==> config.mk <==
export PLATFORM = ihp-sg13g2
export DESIGN_NAME = sat_counter
export DESIGN_NICKNAME = d
export VERILOG_FILES = /design/src/rtl/inc_stream_checker_sat_counter.sv
export SDC_FILE = /design/constraint.sdc
export NUM_CORES = 1
export LEC_CHECK = 0
export CAP_MARGIN = 20
export CORE_MARGIN = 20
export CORE_UTILIZATION = 30
export CTS_BUF_LIST = sg13g2_buf_8 sg13g2_buf_16
export CTS_CLUSTER_SIZE = 4
export DETAILED_ROUTE_END_ITERATION = 8
export DONT_BUFFER_PORTS = 1
export GPL_TIMING_DRIVEN = 0
export SLEW_MARGIN = 10
export SYNTH_ARGS = -nofsm -noshare
export SYNTH_HDL_FRONTEND = slang
export SYNTH_SLANG_ARGS = --single-unit
==> constraint.sdc <==
create_clock -name CLK_I -period 1.2 [get_ports CLK_I]
set_input_delay 0.06 -clock CLK_I [delete_from_list [all_inputs] [get_ports CLK_I]]
set_output_delay 0.06 -clock CLK_I [all_outputs]
set_load 0.01 [all_outputs]
==> src/rtl/inc_stream_checker_sat_counter.sv <==
// Saturating up-counter with synchronous clear; clear and increment on one edge yields 1.
// Latency: 1 cycle from INC_I/CLR_I to CNT_O.
// Backpressure: none; an increment at all-ones is absorbed (count holds, never wraps).
//
// Ports:
//   CLK_I  - clock, rising edge
//   RST_I  - synchronous active-high reset, overrides everything
//   CLR_I  - synchronous clear of the count
//   INC_I  - count one event this cycle
//   CNT_O  - registered count, saturates at all-ones
module sat_counter #(
    parameter int P_WIDTH = 16
) (
    input  logic               CLK_I,
    input  logic               RST_I,
    input  logic               CLR_I,
    input  logic               INC_I,
    output logic [P_WIDTH-1:0] CNT_O
);

    localparam logic [P_WIDTH-1:0] CNT_ONE = P_WIDTH'(1);
    localparam logic [P_WIDTH-1:0] CNT_MAX = '1;

    logic [P_WIDTH-1:0] cnt_q;

    always_ff @(posedge CLK_I) begin
        if (RST_I) begin
            cnt_q <= '0;
        end else if (CLR_I) begin
            // An event landing on the clear edge must not be lost.
            cnt_q <= INC_I ? CNT_ONE : '0;
        end else if (INC_I && (cnt_q != CNT_MAX)) begin
            cnt_q <= cnt_q + CNT_ONE;
        end
    end

    assign CNT_O = cnt_q;

endmodule

# Word-level counts from Yosys, hierarchy flattened
# Index checks and enable logic that the tools add are counted.
# totals
in_bits	4
out_inout_bits	16
wordCells	8
reg_bits	16
# classes
mux	3
addsub	1
reduce_logical	2
eq_ne	1
# op_table
cell	n
$mux 16	2
$add 16x1->16 const B	1
$ne 16x16->1 const B	1
$reduce_bool 2->1	1
$logic_and 1x1->1	1
$mux 1	1

# Longest topological paths before layout
# Gate-level depths: netlist of run 1.
# logic_depth
word_depth	4
depth_mapped	5
depth_no_buf	4

# Least setup slack after synthesis of run 1
# Ideal clock, no wire load.
# synth_path
path_type	register to register
start	register cnt_q[9], in the netlist CNT_O[9]
end	register cnt_q[12], in the netlist CNT_O[12]
synth_period_minus_slack_ns	1.106
n_path_buf	0
required_ns	1.074
setup_ns	0.126
setup_slack_ns	0.094
stages_incl_launch_ff	5
arrival_time_ns	0.980
cell_sequence	dfrbpq_1 -> nand4_1 -> nor4_2 -> and4_1 -> nor3_1
# synth_via
elab_chain_len	3
word_cells_on_any_way	6
classes_between	1 x add/sub; 1 x eq/ne; 2 x mux; 2 x reduce/logical
# synth_rtl
item	line	rtl
from (decl)	24	logic [P_WIDTH-1:0] cnt_q;
from (signal assigned)	31	cnt_q <= INC_I ? CNT_ONE : '0;
from (signal assigned)	33	cnt_q <= cnt_q + CNT_ONE;
$add 16x1->16 / $ne 16x16->1 (equally long branches)	33, 32	
$mux 16 / $logic_and 1x1->1 (equally long branches)	32	end else if (INC_I && (cnt_q != CNT_MAX)) begin
$mux 16 / $reduce_bool 2->1 (equally long branches)	--	
# Several ways; a longest one is shown, not always the timed one. The select of a mux whose other input is x is not followed.
# A chain may end at the register's enable or synchronous reset.

# Final worst setup path of run 1
# layout_path
start	register cnt_q[0], in the netlist CNT_O[0]
end	register cnt_q[13], in the netlist CNT_O[13]
# Same word-level chain as after synthesis.

==> flow_summary_export.csv, run 1 <==
group,metric,value,unit
drt,vias_per_cell,6.33,
clock_tree,clk_pin_slew,20,ps
global_routing,globalRouteOverflowTotal,0,
pwr,power_density,634,nW/µm²
critical_path,critPathLaunchType,"flip-flop",
final_layout,nets,130,
sta,tightest_slew,187,ps
placed_design,placed_area,1670,µm²
critical_path,cp_cell_sequence,"and3_1 > nand4_1 > buf_4 > nor4_1 > nor3_1",
yosys,ys_ff_latch,16,
pwr,intPower,1.04,mW
global_routing,antenna_found_initial,0,
final_layout,fin_util,38.8,%
critical_path,setup.worst_path.class,"flip-flop to flip-flop",
yosys,synth_area_per_cell,16.1,µm²
final_layout,final_area,1890,µm²
yosys,synth.distinct_cells,22,
pwr,leakage,190,nW
yosys,syn_inst,96,
yosys,syn_area,1550,µm²
floorplan,die_area,12500,µm²
drt,wirelength,2.99,mm
placed_design,portBuffers,0,
sta,timing.fmax,886,MHz
floorplan,fp-row-count,18,
final_layout,largest_reg_flops,16,
drt,drcViolationCount,0,
critical_path,critPathCaptureType,"flip-flop",
pwr,swShare,13.3,%
sta,period_needed,1130,ps
sta,relSlewSlack,92.6,%
drt,drt_pre_antenna_iters,4,
critical_path,cp.required,1210,ps
sta,setup_viol,0,
clock_tree,root_buffer,"buf_8",
yosys,yosys_warnings,1,
pwr,power.switching,0.159,mW
drt,antenna_left,0,
final_layout,num_antenna_cells,0,
clock_tree,cts_made_buffers,5,
critical_path,max_stage_delay,250,ps
sta,hold_viol,0,
final_layout,syn_to_final_growth,21.9,%
clock_tree,cts_tree,"done",
pwr,ir_drop,3200,µV
clock_tree,cts_buffer_depth,2,
final_layout,drive_gt1_share,11.3,%
placed_design,place_hpwl,2.23,mm
yosys,ys_seq_area_share,50.6,%
global_routing,grt_start_max_net_pins,10,
global_routing,grt_pass1_vias,719,
floorplan,die_h,112,µm
sta,timing.final.crit_share,94.0,%
floorplan,die_x,112,µm
critical_path,worst-path-buf-inv,1,
clock_tree,cts_sinks,16,
pwr,seqPwrFrac,61.0,%
floorplan,ios,20,
floorplan,initial_utilization,31.8,%
critical_path,cpMaxStageDelayCell,"dfrbpq_1",
run_status,status,"complete, no violations",
sta,fin_worst_skew,1.01,ps
critical_path,crit_family,"simple AND/OR/NAND/NOR gates",
sta,setup_tns,0,ps
clock_tree,htreeDepth,2,
critical_path,path_max_fanout,7,
sta,drv_fanout,0,
global_routing,grt_pass1_wl,4.66,mm
floorplan,taps,0,
global_routing,grt_usage,3.66,%
pwr,clockPowerShare,37.4,%
drt,wl_per_cell,24.1,µm
sta,holdWs,53.0,ps
placed_design,gp_congestion,0.485,
pwr,pwr-share-comb,1.6,%
drt,drt_iter0_drc,69,
floorplan,core_region_area,4870,µm²
drt,vias,785,
clock_tree,insertion_delay,140,ps
min_path,min_path_type,"primary input to flip-flop",
sta,slew_violations,0,
job,drv_cap,0,
critical_path,arrival,1140,ps
cells in the final DEF (no fill, tap or decap), types with 5 or more instances in the layout:
cell type,netlist,final
o21ai_1,7,7
tiehi,1,16
a21oi_1,17,17
and3_1,5,5
dfrbpq_1,16,16
nor2_1,9,9
nor3_1,8,8
nand3_1,5,5
buf_8,0,6
nand2_1,5,5
path summary, 6_finish.rpt:
| kind | from | endpoint | slack [ps] | depth (start not counted) |
|---|---|---|---|---|
| worst max-delay path | CNT_O[0] | CNT_O[13] | 70 | 5 |
| worst min-delay path | INC_I | CNT_O[0] | 50 | 2 |
| worst max register to register | CNT_O[0] | CNT_O[13] | 70 | 5 |
| worst min register to register | CNT_O[15] | CNT_O[15] | 340 | 2 |
cells by family (layout without fill, tap and decap cells):
logic type / after synthesis / after routing / share of synthesized area, %
AO/OA/AOI/OAI: 24 / 24 / 14.1
buffers and inverters: 4 / 17 / 1.64
flip-flops: 16 / 16 / 50.6
AND/OR/NAND/NOR: 51 / 51 / 33.3
other: 1 / 16 / 0.468
cell type report:
cell class,instances,area (µm²)
Buffer,1,7.26
Clock buffer,5,118
Fill cell,318,2980
Inverter,2,10.9
Multi-Input combinational cell,75,744
Sequential cell,16,784
Tie cell,16,116
Timing Repair Buffer,9,109
metal layers:
metal / share of wire, % / track usage [%] / vias up / wire [µm]
Metal3: 43 / 5.48 / 16 / 1280
Metal2: 56 / 9.73 / 359 / 1660
Metal4: 1.7 / 0 / 0 / 51
Metal5: 0 / 0 / - / 0
Metal1: - / - / 410 / -
worst register-to-register path, stage delays in order, from the launching register on:
cell	delay (ps)
dfrbpq_1	250
and3_1	240
nand4_1	160
buf_4	120
nor4_1	170
nor3_1	60
synth_stat cells:
| master | instances | share of area [%] |
|---|---|---|
| a21oi_1 | 17 | 10 |
| and2_1 | 1 | 0.59 |
| and3_1 | 5 | 4.1 |
| and4_1 | 3 | 2.8 |
| buf_1 | 2 | 0.94 |
| dfrbpq_1 | 16 | 51 |
| inv_1 | 2 | 0.70 |
| nand2_1 | 5 | 2.3 |
| nand2b_1 | 1 | 0.59 |
| nand3_1 | 5 | 2.9 |
| nand4_1 | 4 | 2.8 |
| nor2_1 | 9 | 4.2 |
| nor2b_1 | 2 | 1.2 |
| nor3_1 | 8 | 4.7 |
| nor3_2 | 1 | 1.1 |
| nor4_1 | 2 | 1.4 |
| nor4_2 | 1 | 1.4 |
| o21ai_1 | 7 | 4.1 |
| or2_1 | 1 | 0.59 |
| or3_1 | 2 | 1.6 |
| or3_2 | 1 | 0.94 |
| tiehi | 1 | 0.47 |
what timing repair did:
| item | 4_1_cts | 5_1_grt |
|---|---|---|
| endpoints found under the setup margin | 12 | 12 |
| pin swaps | 3 | 5 |
| hold buffers | 1 | 0 |
| resized for setup | 1 | 0 |
| endpoints found under the hold margin | 1 | 0 |
| setup buffers | 2 | 5 |
power by group through the flow:
stage | clock, mW | sequential [mW] | combinational (mW)
finish | 0.448 | 0.730 | 0.0192
global route | 0.476 | 0.730 | 0.0221
CTS | 0.459 | 0.730 | 0.0186
detailed placement | 0 | 0.735 | 0.0165
global placement | 0 | 0.735 | 0.0153
floorplan | 0 | 0.734 | 0.0129
per-stage QoR:
stage          power [mW]  setup slack [ps]  instances
6_report             1.20              71.9        124
4_1_cts              1.21              12.2        120
3_5_place_dp        0.752              -165        112
5_1_grt              1.23             -8.30        124
2_1_floorplan       0.747              94.3        111
3_3_place_gp        0.751              -164        111
(Power assumes the default switching activity.)
==> run 2: changes to the inputs <==
--- a/config.mk
+++ b/config.mk
@@ -5,6 +5,7 @@
 export SDC_FILE = /design/constraint.sdc
 export NUM_CORES = 1
 export LEC_CHECK = 0
+export ABC_AREA = 1
 export CAP_MARGIN = 20
 export CORE_MARGIN = 20
 export CORE_UTILIZATION = 30
==> flow_summary_export.csv, run 2 <==
group,metric,value,unit
global_routing,globalRouteOverflowTotal,0,
pwr,ir_drop,3590,µV
critical_path,critPathCaptureType,"flip-flop",
critical_path,cp.required,1210,ps
clock_tree,insertion_delay,140,ps
sta,timing.final.crit_share,140,%
drt,vias,954,
yosys,ys_ff_latch,16,
drt,wirelength,3.87,mm
critical_path,setup.worst_path.class,"flip-flop to flip-flop",
drt,wl_per_cell,21.1,µm
final_layout,mostFrequentLayoutCells,"36 x buf_1, 22 x inv_1, 16 x tiehi",
placed_design,place_hpwl,2.39,mm
yosys,ys_seq_area_share,48.6,%
yosys,synth_compound_area_share,11.8,%
drt,drt_iter0_drc,68,
yosys,synth.distinct_cells,15,
final_layout,num_antenna_cells,0,
critical_path,startpoint,"CNT_O[1]",
critical_path,cpMaxStageDelayCell,"dfrbpq_2",
run_status,violations,"setup timing",
clock_tree,cts_sinks,16,
global_routing,grt_usage,4.58,%
clock_tree,cts_made_buffers,5,
clock_tree,htreeDepth,2,
run_status,status,"finished with violations",
final_layout,syn_to_final_growth,49.3,%
critical_path,reg2regPathDepth,14,
global_routing,antenna_found_initial,0,
sta,slew_violations,0,
final_layout,drive_gt1_share,27.9,%
clock_tree,root_buffer,"buf_8",
global_routing,grt_pass1_wl,6.10,mm
critical_path,cp_num_cells,14,
yosys,yosys-top-cells-count,"22 x inv_1, 17 x nor2_1, 16 x dfrbpq_1, 15 x a21oi_1, 13 x nand2_1",
final_layout,final_common_cell,"buf_1",
yosys,syn_area,1610,µm²
drt,antenna_left,0,
floorplan,core_region_area,4960,µm²
pwr,power.switching,0.228,mW
placed_design,placed_area,1750,µm²
placed_design,portBuffers,0,
global_routing,grt_start_max_net_pins,9,
yosys,synth_comb_area_leader,"simple AND/OR/NAND/NOR gates",
sta,fin_worst_skew,2.30,ps
final_layout,nets,186,
sta,timing.fmax,594,MHz
yosys,yosys.area_share.simple,29.5,%
critical_path,max_stage_delay,220,ps
pwr,seqPwrFrac,57.6,%
pwr,leakage,176,nW
sta,setup_viol,16,
drt,drt_pre_antenna_iters,4,
sta,tightest_slew,263,ps
floorplan,die_h,113,µm
placed_design,dp_cells,136,
min_path,min_path_type,"primary input to flip-flop",
critical_path,worst-path-buf-inv,4,
sta,rsz0062_at_grt,"yes",
critical_path,reg2reg_slack,-480,ps
floorplan,ios,20,
critical_path,arrival,1690,ps
clock_tree,cts_tree,"done",
floorplan,die_area,12800,µm²
yosys,synth_area_per_cell,13.7,µm²
yosys,synthMuxAreaShare,0,%
pwr,intPower,1.11,mW
final_layout,final_area,2410,µm²
floorplan,die_x,113,µm
pwr,swShare,17.1,%
placed_design,pre_cts_ws,-855,ps
pwr,clockPowerShare,35.2,%
sta,timing.final.ws_setup,-484,ps
yosys,synth_top_area_share,48.6,%
critical_path,crit_path_end,"CNT_O[1]",
final_layout,largest_reg_flops,16,
final_layout,nFillCells,290,
drt,vias_per_cell,5.21,
placed_design,gp_congestion,0.487,
sta,setup_tns,-7190,ps
yosys,synth_flop_cell,"dfrbpq_1",
floorplan,taps,0,
yosys,syn_inst,118,
job,drv_cap,0,
critical_path,reg2reg_to,"CNT_O[1]",
critical_path,crit_family,"simple AND/OR/NAND/NOR gates",
drt,drcViolationCount,0,
yosys,synth.most_common_cell,"inv_1",
clock_tree,clk_pin_slew,20,ps
yosys,yosysTopAreaCell,"dfrbpq_1",
final_layout,final_cells,183,
critical_path,path_max_fanout,8,
pwr,pwr-share-comb,7.2,%
sta,hold_viol,0,
floorplan,initial_utilization,32.5,%
pwr,power_density,555,nW/µm²
critical_path,cp_cell_sequence,"nand2_2 > nor3_2 > buf_1 > nand4_1 > nor3_2 > nand4_1 > buf_2 > nor3_2 > nand3_1 > nand2_2 > nand2_2 > buf_8 > buf_16 > a21oi_1",
critical_path,reg2reg_from,"CNT_O[1]",
global_routing,grt_pass1_vias,919,
yosys,yosys_warnings,1,
yosys,yosys.area_share.xor_xnor,0,%
clock_tree,cts_buffer_depth,2,
yosys,synth_area_leaders,"dfrbpq_1 49%, a21oi_1 8.4%, nor2_1 7.6%",
critical_path,critPathLaunchType,"flip-flop",
floorplan,fp-row-count,18,
sta,period_needed,1680,ps
sta,drv_fanout,0,
sta,relSlewSlack,89.5,%
==> run 2: cell type report <==
class	instances	area, µm²	area share (%)
flip-flops and latches	16	791	32.9
multi-input cells	76	773	32.1
repair buffers	42	419	17.4
inverters	22	129	5.35
clock buffers	5	118	4.90
tie cells	16	116	4.82
plain buffers	3	45.4	1.88
clock inverters	3	16.3	0.678
==> run 2: repair_timing <==
action	4_1_cts	5_1_grt
setup endpoints to repair	16	16
hold endpoints to repair	0	0
gates resized for setup	22	21
pin swaps	7	8
hold buffers	0	0
setup buffers	43	4
==> run 2: cell families (layout without fill, tap and decap cells) <==
family / Yosys count / count (layout)
and+or+nand+nor: 55 / 55
buffers and inverters: 25 / 75
AOI/OAI and AO/OA: 21 / 21
DFF: 16 / 16
other: 1 / 16
==> run 2: tightest hold or removal path, cell delays in order <==
cell     delay (ps)
nor2b_1          20
o21ai_1          40
o21ai_1          40
==> run 2: worst min-delay path by stage <==
| stage | startpoint | to | slack (ps) | cells after the start |
|---|---|---|---|---|
| 2_1_floorplan | INC_I | CNT_O[15] | 190 | 2 |
| 3_3_place_gp | RST_I | CNT_O[0] | 200 | 3 |
| 3_5_place_dp | RST_I | CNT_O[0] | 200 | 3 |
| 4_1_cts | RST_I | CNT_O[0] | 50 | 3 |
| 5_1_grt | RST_I | CNT_O[0] | 60 | 3 |
| 6_report | RST_I | CNT_O[0] | 50 | 3 |
==> run 2: per-stage QoR <==
stage	utilization [%]	power (mW)	hold slack, ps
2_1_floorplan	-	0.812	187
3_3_place_gp	34.8	0.825	199
3_5_place_dp	35.3	0.830	197
4_1_cts	46.5	1.33	48.8
5_1_grt	48.5	1.39	57.0
6_report	48.5	1.34	54.9
==> run 2: routing by layer <==
| layer | routed length (µm) | vias to the layer above | share of wire, % | GRT usage (%) |
|---|---|---|---|---|
| Metal2 | 1990 | 421 | 52 | 12.2 |
| Metal3 | 1680 | 28 | 43 | 6.81 |
| Metal5 | 0 | - | 0 | 0 |
| Metal1 | - | 505 | - | - |
| Metal4 | 197 | 0 | 5.1 | 0 |
==> run 2: power by group through the flow <==
stage	logic [mW]	clock network [mW]	registers, mW
6_report	0.0961	0.471	0.770
5_1_grt	0.105	0.515	0.773
4_1_cts	0.0817	0.482	0.771
3_5_place_dp	0.0552	0	0.775
3_3_place_gp	0.0511	0	0.774
2_1_floorplan	0.0444	0	0.768
